<file path="config.mk">
export PLATFORM = ihp-sg13g2
export DESIGN_NAME = hub75_rx
export DESIGN_NICKNAME = d
export VERILOG_FILES = /design/src/rtl/hub75_rx.sv
export SDC_FILE = /design/constraint.sdc
export NUM_CORES = 1
export LEC_CHECK = 0
export BUFFER_PORTS_ARGS = -buffer_cell sg13g2_buf_2
export CAP_MARGIN = 20
export CORE_ASPECT_RATIO = 0.75
export CORE_UTILIZATION = 40
export CTS_CLUSTER_DIAMETER = 80
export DETAILED_ROUTE_END_ITERATION = 8
export PLACE_DENSITY = 0.56
export SYNTH_ARGS = -nofsm -noshare
export SYNTH_HDL_FRONTEND = slang
export SYNTH_SLANG_ARGS = --single-unit
</file>
<file path="constraint.sdc">
create_clock -name clk -period 3.68 [get_ports clk]
set_clock_uncertainty 0.15 [all_clocks]
set_input_delay 0.184 -clock clk [delete_from_list [all_inputs] [get_ports clk]]
set_output_delay 0.184 -clock clk [all_outputs]
set_load 0.1 [all_outputs]
</file>
<file path="src/rtl/hub75_rx.sv">
// hub75_rx: HUB75 sink that rebuilds each shifted row and replays latched rows as a valid/ready pixel stream.
// Latency: pins act 3 clk after toggling; the first beat follows the latch edge by one cycle. Optional HUB75_RX_BLANK_STATS_EN adds blank-time statistics.
// Backpressure: out_* hold while out_valid & !out_ready; a latch arriving mid-stream is dropped and flagged as overrun.
module hub75_rx #(
  parameter int COLS   = 64,
  parameter int ADDR_W = 5
) (
  input  logic                     clk,
  input  logic                     rst,
  input  logic [1:0]               r,
  input  logic [1:0]               g,
  input  logic [1:0]               b,
  input  logic                     led_clk,
  input  logic                     latch,
  input  logic                     blank,
  input  logic [ADDR_W-1:0]        addr,
  output logic                     out_valid,
  input  logic                     out_ready,
  output logic [ADDR_W-1:0]        out_addr,
  output logic [$clog2(COLS)-1:0]  out_col,
  output logic [2:0]               out_top,
  output logic [2:0]               out_bot,
  output logic                     out_last,
  output logic                     out_sof,
  output logic                     row_len_err,
  output logic                     overrun,
  output logic                     on_valid,
  output logic [ADDR_W-1:0]        on_addr,
  output logic [15:0]              on_cycles
);

  localparam int CW = $clog2(COLS);
  localparam int IW = CW + 1;
  localparam int SW = ADDR_W + 9;
  localparam logic [IW-1:0] COLS_I   = IW'(COLS);
  localparam logic [CW-1:0] LAST_COL = CW'(COLS - 1);

  typedef enum logic {IDLE, STREAM} state_t;

  // Bus layout: {addr, blank, latch, led_clk, b, g, r}; one pipeline keeps data aligned with the clocks.
  logic [SW-1:0] bus_in, sync1, sync2;
  logic          led_q, latch_q;

  assign bus_in = {addr, blank, latch, led_clk, b, g, r};

  always_ff @(posedge clk) begin
    if (rst) begin
      sync1   <= '0;
      sync2   <= '0;
      led_q   <= 1'b0;
      latch_q <= 1'b0;
    end else begin
      sync1   <= bus_in;
      sync2   <= sync1;
      led_q   <= sync2[6];
      latch_q <= sync2[7];
    end
  end

  logic              led_rise, latch_rise, blank_s;
  logic [ADDR_W-1:0] addr_s;
  logic [5:0]        pix;

  assign led_rise   = sync2[6] & ~led_q;
  assign latch_rise = sync2[7] & ~latch_q;
  assign blank_s    = sync2[8];
  assign addr_s     = sync2[SW-1:9];
  assign pix        = {sync2[0], sync2[2], sync2[4], sync2[1], sync2[3], sync2[5]};

  state_t state_q, state_d;
  logic   accept, reject, fire;

  assign accept = latch_rise && (state_q == IDLE);
  assign reject = latch_rise && (state_q == STREAM);
  assign fire   = out_valid && out_ready;

  always_ff @(posedge clk) begin
    if (rst) state_q <= IDLE;
    else     state_q <= state_d;
  end

  always_comb begin
    state_d = state_q;
    case (state_q)
      IDLE:    if (latch_rise) state_d = STREAM;
      STREAM:  if (out_ready && out_col == LAST_COL) state_d = IDLE;
      default: state_d = IDLE;
    endcase
  end

  // Capture bank is cap_bank, readout bank is its complement; an accepted latch swaps them.
  logic [5:0]    mem [2*COLS];
  logic          cap_bank, wr_bank, wr_en;
  logic [IW-1:0] wr_idx, wr_base, wr_nxt;
  logic [5:0]    rd_dat;

  // A latch in the same cycle as a shift edge is handled first, so the pixel lands at index 0.
  assign wr_bank = accept ? ~cap_bank : cap_bank;
  assign wr_base = latch_rise ? '0 : wr_idx;
  assign wr_en   = led_rise && (wr_base < COLS_I);
  assign wr_nxt  = wr_base + {{(IW-1){1'b0}}, (led_rise && wr_base != COLS_I)};

  always_ff @(posedge clk) begin
    if (wr_en && !rst) mem[{wr_bank, wr_base[CW-1:0]}] <= pix;
  end

  always_ff @(posedge clk) begin
    if (rst) begin
      wr_idx      <= '0;
      cap_bank    <= 1'b0;
      out_addr    <= '0;
      out_col     <= '0;
      row_len_err <= 1'b0;
      overrun     <= 1'b0;
    end else begin
      wr_idx <= wr_nxt;
      if (accept) begin
        cap_bank <= ~cap_bank;
        out_addr <= addr_s;
        out_col  <= '0;
        if (wr_idx != COLS_I) row_len_err <= 1'b1;
      end else if (fire) begin
        out_col <= out_col + 1'b1;
      end
      if (reject) overrun <= 1'b1;
    end
  end

  assign rd_dat = mem[{~cap_bank, out_col}];

  always_comb begin
    out_valid = 1'b0;
    out_top   = '0;
    out_bot   = '0;
    out_last  = 1'b0;
    out_sof   = 1'b0;
    if (state_q == STREAM) begin
      out_valid = 1'b1;
      out_top   = rd_dat[5:3];
      out_bot   = rd_dat[2:0];
      out_last  = (out_col == LAST_COL);
      out_sof   = (out_col == '0) && (out_addr == '0);
    end
  end

`ifdef HUB75_RX_BLANK_STATS_EN
  logic [15:0]       blank_cnt;
  logic              seen_latch;
  logic [ADDR_W-1:0] last_addr;

  // Every latch edge, accepted or overrun, closes the current measurement window.
  always_ff @(posedge clk) begin
    if (rst) begin
      blank_cnt  <= '0;
      seen_latch <= 1'b0;
      last_addr  <= '0;
      on_valid   <= 1'b0;
      on_addr    <= '0;
      on_cycles  <= '0;
    end else begin
      on_valid <= 1'b0;
      if (latch_rise) begin
        if (seen_latch) begin
          on_valid  <= 1'b1;
          on_addr   <= last_addr;
          on_cycles <= blank_cnt;
        end
        seen_latch <= 1'b1;
        last_addr  <= addr_s;
        blank_cnt  <= '0;
      end else if (!blank_s && blank_cnt != 16'hFFFF) begin
        blank_cnt <= blank_cnt + 16'd1;
      end
    end
  end
`else
  logic unused_blank;
  assign unused_blank = blank_s;
  assign on_valid     = 1'b0;
  assign on_addr      = '0;
  assign on_cycles    = '0;
`endif

endmodule

</file>
# --- Word level (Yosys, flattened, before mapping) ---
# Memory sizes are Yosys's and may differ from the RTL's.
# Index checks and enable logic that the tools add are counted.
classes:
  add_sub_neg: 2
  mul: 0
  div_mod_pow: 0
  n_lt_le_gt_ge: 1
  n_eq_ne: 3
  n_shift: 0
  muxes: 12
  bitwise_logic: 6
  reduce_logical: 13
ops:
  columns: ["cell", "n"]
  rows:
  - ["$ne 7x7->1 const B", 2]
  - ["$logic_and 1x1->1", 8]
  - ["$mux 1", 8]
  - ["$add 7x1->7", 1]
  - ["$lt 7x7->1 const B", 1]
  - ["$mux 7", 1]
  - ["$add 6x1->6 const B", 1]
  - ["$eq 6x6->1 const B", 1]
  - ["$logic_not 6->1", 1]
  - ["$mux 3", 2]
  - ["$logic_not 5->1", 1]
  - ["$not 1->1", 4]
  - ["$and 1x1->1", 2]
  - ["$pmux 1 s2", 1]
  - ["$reduce_and 2->1", 1]
  - ["$reduce_or 2->1", 1]
  - ["$logic_not 1->1", 1]
word_totals:
  reg_bits: 52
  latchBits: 0
  ramBits: 768
  romBits: 0
  inputBits: 17
  out_inout_bits: 44
  wordCells: 49
  n_memories: 1
memory_table:
  columns: ["memory", "depth", "width", "rd", "rd_clocked_by_memory_dff", "write_ports", "line", "rtl"]
  rows:
  - ["mem", 128, 6, 1, 0, 1, "92", "logic [5:0] mem [2*COLS];"]

# --- Depth between registers and ports, before layout ---
# Gate-level depths: netlist of run 1.
logic_depth:
  word_depth: 8
  ltp_mapped: 12
  ltp_nobuf: 7

# --- Worst setup path after synthesis of run 1 ---
# OpenSTA, ideal clock, no wires.
synth_path:
  path_kind: "reg2out"
  startpoint: "register out_col[0]"
  endpoint: "output port out_top[2]"
  arrival_ns: 2.469
  required_time_ns: 3.346
  slack_ns: 0.877
  stages_incl_launch_ff: 9
  path_buffers: 3
  cell_sequence: "dfrbpq_1 > buf_4 > buf_4 > buf_2 > o21ai_1 > a221oi_1 > a21oi_1 > or3_1 > a221oi_1"
synth_via:
  elab_chain_cells: 2
synth_rtl:
  columns: ["element", "line", "rtl"]
  rows:
  - ["start, declared", "20", "output logic [$clog2(COLS)-1:0] out_col,"]
  - ["start signal, assigned", "123", "out_col <= out_col + 1'b1;"]
  - ["$mem_v2 128x6", null, null]
  - ["$mux 3", "137", "if (state_q == STREAM) begin"]
  - ["end, declared", "21", "output logic [2:0] out_top,"]
# No other way between the ends.

# --- Worst setup path after layout of run 1 ---
layout_path:
  startpoint: "register out_col[3]"
  endpoint: "output port out_bot[0]"
layout_via:
  elab_chain_cells: 2
layout_rtl:
  columns: ["element", "line", "rtl"]
  rows:
  - ["$mem_v2 128x6", null, null]
  - ["$mux 3", "137", null]
  - ["end, declared", "22", "output logic [2:0] out_bot,"]
# No other way between the ends.

==> flow_summary.json, run 1 <==
{
  "syn_inst": 2854,
  "pre_cts_ws_ns": 0.706,
  "synth_area_um2": 71200,
  "setup_viol": 0,
  "drive_gt1_frac": 0.0690,
  "slew_viol_final": 0,
  "power_leakage_nw": 6420,
  "final_cell_mix": "dfrbpq_1, tiehi, mux2_1, buf_1, mux4_1",
  "tritoncts": "built",
  "coreArea_um2": 177000,
  "gp_congestion": 0.452,
  "setup_tns_ns": 0,
  "finalHoldViolCount": 0,
  "status": "finished with violations",
  "slew_headroom": 0.739,
  "root_buffer": "buf_16",
  "period_share": 0.899,
  "std_cell_rows": 96,
  "via_per_inst": 6.04,
  "power_mw": 20.4,
  "rsz0062_at_grt": "no",
  "path_clk_slew_ns": 0.03,
  "synthTopCellsByArea": "dfrbpq_1, mux2_1, mux4_1",
  "initial_utilization": 0.403,
  "synth-main-ff-cell": "dfrbpq_1",
  "grt_pass1_wl_um": 211000,
  "ir_worst_vdd_v": 0.00544,
  "r2r-start": "latch_q",
  "drv_fanout": 1,
  "hold_end": "sync2[4]",
  "place.port_buffers": 37,
  "hpwlAfterDp_um": 110000,
  "drc_errors": 0,
  "use_metal3": 0.170,
  "seq_area_frac_synth": 0.563,
  "hold_path_class": "flip-flop to flip-flop",
  "crit_fanout": 8,
  "layout_setup_ws_ns": 0.372,
  "nets": 3786,
  "fmax_mhz": 302,
  "hp-start": "sync1[4]",
  "cts_setup_buffers": 0,
  "cts.htree.levels": 4,
  "drt-wirelength-per-cell_um": 38.9,
  "num_io_pins": 61,
  "use_metal4": 0.00133,
  "yosysWarnings": 1,
  "rr_worst_depth": 7,
  "grt-ovfl-total": 0,
  "worstSetupStartpoint": "out_col[3]",
  "avgSynthCellArea_um2": 24.9,
  "die_w_um": 522,
  "r2r_slack_ns": 1.09,
  "antenna_found_initial": 1,
  "routed-via-count": 22836,
  "die-area_um2": 209000,
  "busiest_layer": "Metal2",
  "grt_pass1_vias": 25139,
  "powerDensity_nw_per_um2": 249,
  "cp-end-kind": "primary output",
  "critPathKind": "flip-flop to primary output",
  "clock_latency_ns": 0.37,
  "tightestPinTransition_ns": 0.653,
  "syn2layout_area_growth_pct": 15.2,
  "whs_path_depth": 1,
  "arrival_ns": 2.97,
  "fin_crit_ns": 3.31,
  "clockBufferDepth": 3,
  "antenna_cells": 0,
  "cts_sinks": 818,
  "tap_cells": 0,
  "ys_seq_elements": 818,
  "violations": "max-fanout violations",
  "cap_viol_max_count": 0,
  "yosysUniqueCellTypes": 39,
  "grt_max_degree": 17,
  "n_fill_cell": 9739,
  "cp-start-kind": "flip-flop",
  "grtUsageTotal": 0.0910,
  "yosysTopAreaCellShare": 0.563,
  "first_pass_iters": 5,
  "routed_wl_um": 147000,
  "die_h_um": 400,
  "synth_top_area_cell": "dfrbpq_1",
  "reg2reg_to": "mem[92][1]",
  "cts_buffers": 121,
  "grt_use_metal2": 0.193,
  "cp.required_ns": 3.35,
  "ant_nets": 0,
  "first_iter_violations": 1145
}
==> routing by layer <==
| layer | wire, µm | vias up |
|---|---|---|
| Metal2 | 68900 | 10531 |
| Metal1 | - | 11958 |
| Metal3 | 75200 | 330 |
| Metal4 | 2690 | 17 |
| Metal5 | 312 | - |
==> what timing repair did <==
| item | in CTS | in global routing |
|---|---|---|
| hold buffers | 16 | 0 |
| gates resized for setup | 0 | 0 |
| endpoints found under the hold margin | 24 | 0 |
==> stage by stage <==
step	cells	hold slack, ns	util	area, µm²
after floorplan	3692	0.0964	-	77200
after global placement	3630	0.0979	0.429	75800
after detailed placement	3630	0.101	0.429	75800
after CTS	3781	0.0512	0.464	82000
after global routing	3781	0.0582	0.464	82000
final	3781	0.106	0.464	82000
==> worst max-delay path: stages (launching register included) <==
cell and delay, ns:
dfrbpq_1 0.31, inv_1 0.26, nor2_1 0.49, buf_2 0.29, a22oi_1 0.11, nand4_1 0.11, nand3_1 0.17, nor4_1 0.39
nor3_1 0.22, buf_1 0.14, buf_16 0.10
==> how the worst max path moves through the flow <==
stage | end | cells after the start
2_1_floorplan | out_top[2] | 8
3_3_place_gp | out_bot[0] | 11
3_5_place_dp | out_bot[0] | 11
4_1_cts | out_bot[0] | 11
5_1_grt | out_bot[0] | 11
6_report | out_bot[0] | 10
==> flip-flops by register name, summed over array words and instances (netlist names) <==
signal	flops
cap_bank	1
latch_q	1
led_q	1
mem	768
out_addr	5
out_col	6
overrun	1
row_len_err	1
state_q	1
sync1	13
sync2	13
wr_idx	7
==> Yosys cell counts (15+ instances only) <==
| cell | n |
|---|---|
| a21oi_1 | 47 |
| a221oi_1 | 15 |
| a22oi_1 | 56 |
| buf_1 | 150 |
| buf_2 | 91 |
| buf_4 | 109 |
| buf_8 | 25 |
| dfrbpq_1 | 818 |
| inv_1 | 16 |
| mux2_1 | 794 |
| mux4_1 | 160 |
| nand2_1 | 57 |
| nand2_2 | 33 |
| nand2b_1 | 80 |
| nand3_1 | 19 |
| nand4_1 | 18 |
| nor2_1 | 121 |
| nor2_2 | 18 |
| nor2b_1 | 41 |
| nor3_1 | 35 |
| o21ai_1 | 87 |
==> logic make-up (layout without fill, tap and decap cells) <==
kind of cell,after synthesis,after routing,synth area share
mux,954,954,0.288
flops,818,818,0.563
simple gates,466,466,0.0577
buf+inv,397,486,0.0598
compound gates,209,209,0.0294
xor+xnor,8,8,0.00163
other cells,2,840,0.000204
==> power by group <==
group,internal [mW],total (mW),switching (mW)
Sequential,12.1,12.1,0.0143
Combinational,0.138,0.464,0.325
Clock,5.13,7.87,2.74
Total,17.3,20.4,3.08
==> area by class of cell <==
| type | instances | area [µm²] | share of cell area |
|---|---|---|---|
| inverter | 17 | 94.3 | 0.00115 |
| tie | 840 | 6100 | 0.0744 |
| clock buffer | 130 | 5900 | 0.0719 |
| sequential | 818 | 40100 | 0.489 |
| clock inverter | 5 | 34.5 | 0.000421 |
| timing repair buffer | 334 | 2970 | 0.0362 |
| multi-input combinational | 1637 | 26800 | 0.327 |
(Power assumes the default switching activity.)
==> inputs of run 2 (changes only) <==
- RECOVER_POWER: default -> 100
==> run 2 against run 1 <==
Against the previous run:
- cell area fell by 0.37%
- final cell count did not move
- critical path depth did not move
- critical path type unchanged
- first-iteration DRC count fell by 2.4%
- sequential share of layout area rose by 0.18 points
- non-clock buffer count did not move
- the run still ends with max-fanout violations unresolved
- fmax fell by 1.1%
==> flow_summary.json, run 2 (synthesis gave the netlist of run 1 again) <==
{
  "status": "finished with violations",
  "violations": "max-fanout violations",
  "path_clk_slew_ns": 0.03,
  "cts.htree.levels": 4,
  "powerDensity_nw_per_um2": 250,
  "grt-ovfl-total": 0,
  "via_per_inst": 6.02,
  "root_buffer": "buf_16",
  "largest_register_ffs": 768,
  "hold_path_class": "flip-flop to flip-flop",
  "drv_fanout": 1,
  "period_share": 0.909,
  "die_h_um": 400,
  "cp-end-kind": "primary output",
  "cpMostUsedCell": "buf_1",
  "n_fill_cell": 9782,
  "arrival_ns": 3.01,
  "cts_resized": 0,
  "cts_hold_buffers": 16,
  "nets": 3786,
  "setup_tns_ns": 0,
  "std_cell_rows": 96,
  "first_pass_iters": 5,
  "power_leakage_nw": 6430,
  "tritoncts": "built",
  "tap_cells": 0,
  "dp.cells": 3630,
  "drc_errors": 0,
  "multi_input_area_um2": 26600,
  "clock_latency_ns": 0.37,
  "ant_nets": 0,
  "tightestPinTransition_ns": 0.622,
  "drt-wirelength-per-cell_um": 38.9,
  "hpwlAfterDp_um": 110000,
  "clockBufferDepth": 3,
  "slew_headroom": 0.752,
  "drive_gt1_frac": 0.0503,
  "cp.required_ns": 3.35,
  "antenna_found_initial": 1,
  "grt_pass1_vias": 25139,
  "layoutNonFillerInstCount": 3781,
  "initial_utilization": 0.403,
  "antenna_cells": 0,
  "ff_latch_area_um2": 40100,
  "finalHoldViolCount": 0,
  "die-area_um2": 209000,
  "place.port_buffers": 37,
  "rsz0062_at_grt": "no",
  "fin_crit_ns": 3.35,
  "coreArea_um2": 177000,
  "cts_sinks": 818,
  "syn2layout_area_growth_pct": 14.8,
  "cts_setup_buffers": 0,
  "cts_buffers": 121,
  "cp-start-kind": "flip-flop",
  "setup_viol": 0,
  "gp_congestion": 0.452,
  "pre_cts_ws_ns": 0.706,
  "die_w_um": 522,
  "grt_max_degree": 17,
  "path_cells": "buf_2 > buf_1 > buf_1 > buf_1 > nor2b_1 > a21oi_1 > a221oi_1 > a221oi_1 > nor3_1 > buf_1",
  "routed_wl_um": 147000,
  "crit_family": "buffers and inverters",
  "ir_worst_vdd_v": 0.00947,
  "cap_viol_max_count": 0,
  "first_iter_violations": 1118,
  "routed-via-count": 22773,
  "grtUsageTotal": 0.0910,
  "crit_fanout": 8,
  "grt_pass1_wl_um": 211000,
  "slowest_delay_ns": 0.36,
  "slew_viol_final": 0,
  "layout_setup_ws_ns": 0.334,
  "critPathKind": "flip-flop to primary output",
  "crit_buf_inv": 5,
  "fmax_mhz": 299,
  "cp_slowest_cell": "dfrbpq_1",
  "power_mw": 20.4,
  "num_io_pins": 61,
  "final_cell_mix": "dfrbpq_1, tiehi, mux2_1, buf_1, mux4_1"
}
[run 2: cell count changes in the layout (fill, tap and decap cells not counted), moves of 2 or more]
cell      before  now
nand2_1       57   89
nand2_2       33    1
buf_1        248  270
buf_2         59   40
nor2_1       121  132
nor2_2        18    7
buf_16       136  134
nand2b_1      80   82
nand2b_2       2    0
nor2b_1       41   43
nor2b_2        3    1
[run 2: stage by stage]
stage           util  hold WS [ns]  instance area (µm²)
3_3_place_gp   0.429        0.0979                75800
4_1_cts        0.464        0.0512                82000
5_1_grt        0.462        0.0582                81700
2_1_floorplan      -        0.0964                77200
3_5_place_dp   0.429         0.101                75800
6_report       0.462         0.106                81700
[run 2: layout make-up]
class,instances,area share
flip-flops and latches,818,0.491
tie cells,840,0.0746
repair buffers,334,0.0349
inverters,17,0.00116
clock buffers,130,0.0722
multi-input cells,1637,0.326
clock inverters,5,0.000422
[run 2: worst paths after layout]
kind / cells past startpoint / slack, ns / from / end
setup / recovery: 10 / 0.33 / out_col[0] / out_top[1]
hold / removal: 1 / 0.11 / sync1[4] / sync2[4]
setup reg to reg: 7 / 0.79 / latch_q / mem[126][5]
hold reg to reg: 1 / 0.11 / sync1[4] / sync2[4]
[run 2: routing by layer]
metal   share of wire  routed length [µm]  track usage  up-vias
Metal3           0.51               74900        0.170      317
Metal2           0.47               68900        0.193    10467
Metal4          0.018                2650      0.00133       33
Metal1              -                   -            -    11956
Metal5         0.0040                 582     0.000534        -
[run 2: worst reg2reg max path: stages (launching register included)]
cell and delay [ns]:
dfrbpq_1 0.17, nand2b_1 0.19, nand2b_1 0.23, nor3_1 0.30
nand3_1 0.60, buf_1 0.36, nor2_1 0.51, mux2_1 0.26
[run 2: where the power goes]
part           switching (mW)  internal, mW
logic                   0.324         0.136
registers              0.0143          12.1
clock network            2.73          5.13
==> inputs of run 3 (changes only) <==
- CORE_MARGIN: default -> 20
- CORE_UTILIZATION: 40 -> 30
- CTS_BUF_LIST: default -> sg13g2_buf_8
- PLACE_DENSITY: 0.56 -> 0.44
==> run 3 against run 2 <==
Against the previous run:
- combinational power is 2% higher
- routed wire length increased by 8.7%
- register-to-register slack lost 0.17 ns
- non-clock buffer count up 13
- clock power is 37% lower
- global-route usage down 1.8 points
- cell area is 3.4% lower
- power fell by 14%
- the run still ends with max-fanout violations unresolved
==> flow_summary.json, run 3 (synthesis gave the netlist of run 1 again) <==
{
  "ir_worst_vdd_v": 0.00281,
  "clockBufferDepth": 3,
  "cp-start-kind": "flip-flop",
  "dp.cells": 3642,
  "die_h_um": 462,
  "hp-start": "sync1[3]",
  "fin_area_um2": 78900,
  "cts_sinks": 818,
  "period_share": 0.925,
  "largest_register_ffs": 768,
  "syn2layout_area_growth_pct": 10.9,
  "drive_gt1_frac": 0.0509,
  "first_iter_violations": 866,
  "r2r-start": "latch_q",
  "power_leakage_nw": 10000,
  "grt_max_degree": 17,
  "cap_viol_max_count": 0,
  "slew_viol_final": 0,
  "gp_congestion": 0.457,
  "cts.htree.levels": 4,
  "powerDensity_nw_per_um2": 222,
  "crit_fanout": 8,
  "rr_worst_depth": 8,
  "routed_wl_um": 160000,
  "die_w_um": 602,
  "whs_path_depth": 1,
  "via_per_inst": 5.95,
  "routed-via-count": 22570,
  "cp_slowest_cell": "a221oi_1",
  "place.port_buffers": 37,
  "nets": 3799,
  "final_cell_mix": "dfrbpq_1, tiehi, mux2_1, buf_1, mux4_1",
  "finalHoldViolCount": 0,
  "std_cell_rows": 110,
  "antenna_found_initial": 1,
  "status": "finished with violations",
  "ant_nets": 0,
  "layoutNonFillerInstCount": 3795,
  "setup_viol": 0,
  "slew_headroom": 0.656,
  "grt-ovfl-total": 0,
  "tritoncts": "built",
  "cp.required_ns": 3.35,
  "die-area_um2": 278000,
  "arrival_ns": 3.07,
  "drt-wirelength-per-cell_um": 42.1,
  "tap_cells": 0,
  "critPathKind": "flip-flop to primary output",
  "fin_crit_ns": 3.41,
  "hold_end": "sync2[3]",
  "clock_latency_ns": 0.43,
  "final_core_util": 0.338,
  "crit_family": "buffers and inverters",
  "cts_buffers": 121,
  "grt_pass1_vias": 25182,
  "fmax_mhz": 294,
  "drv_fanout": 1,
  "violations": "max-fanout violations",
  "pre_cts_ws_ns": 0.636,
  "coreArea_um2": 234000,
  "path_cells": "buf_2 > buf_1 > buf_1 > mux4_1 > nor2_1 > nor3_1 > nor3_1 > or3_1 > a221oi_1 > buf_16",
  "first_pass_iters": 4,
  "crit_buf_inv": 4,
  "tightestPinTransition_ns": 0.862,
  "r2r_slack_ns": 0.62,
  "setup_tns_ns": 0,
  "rsz0062_at_grt": "no",
  "cp-end-kind": "primary output",
  "drc_errors": 0,
  "place_area_um2": 75900,
  "antenna_cells": 0,
  "num_io_pins": 61,
  "grt_pass1_wl_um": 224000,
  "slowest_delay_ns": 0.48,
  "layout_setup_ws_ns": 0.274,
  "path_clk_slew_ns": 0.03,
  "root_buffer": "buf_8",
  "hpwlAfterDp_um": 120000,
  "hold_path_class": "flip-flop to flip-flop",
  "initial_utilization": 0.304,
  "reg2reg_to": "mem[19][4]",
  "grtUsageTotal": 0.0735,
  "worstSetupStartpoint": "out_col[1]"
}
[run 3: changes by cell type in the layout (fill, tap and decap cells not counted), sizes merged]
| cell | previous run | this run |
|---|---|---|
| buf | 448 | 460 |
| dlygate4sd3 | 16 | 17 |
| inv | 22 | 23 |
[run 3: stage by stage]
step                      total power [mW]  hold WS, ns
after floorplan                       12.5       0.0964
after global placement                12.7       0.0987
after detailed placement              12.7       0.0989
after CTS                             17.6       0.0179
after global routing                  18.0       0.0236
final                                 17.5        0.107
[run 3: routing by layer]
layer	track usage	wire length, µm	up-vias
Metal3	0.141	83800	155
Metal1	-	-	11982
Metal2	0.152	73900	10433
Metal5	0	0	-
Metal4	0.00128	2040	0
[run 3: area by class of cell]
cell class                      count  area [µm²]
Inverter                           17        94.3
Clock inverter                      6        45.4
Multi-Input combinational cell   1637       26600
Clock buffer                      130        3070
Sequential cell                   818       40100
Tie cell                          840        6100
Timing Repair Buffer              347        2910
Fill cell                       14629      155000
[run 3: worst max path at each step]
| stage | endpoint | slack [ns] | cells past startpoint |
|---|---|---|---|
| 6_report | out_top[2] | 0.27 | 10 |
| 5_1_grt | out_top[2] | 0.02 | 10 |
| 4_1_cts | out_top[2] | 0.11 | 11 |
| 3_5_place_dp | out_top[2] | 0.64 | 11 |
| 3_3_place_gp | out_top[2] | 0.61 | 11 |
| 2_1_floorplan | out_top[2] | 0.88 | 8 |
[run 3: timing repair]
item	CTS	global route
endpoints found under the setup margin	0	1
hold endpoints to repair	32	0
hold buffers	17	0
setup buffers	0	0
resized for setup	0	1
[run 3: where the power goes]
group / internal (mW) / switching, mW
Combinational: 0.137 / 0.329
Clock: 2.60 / 2.36
Sequential: 12.1 / 0.0175
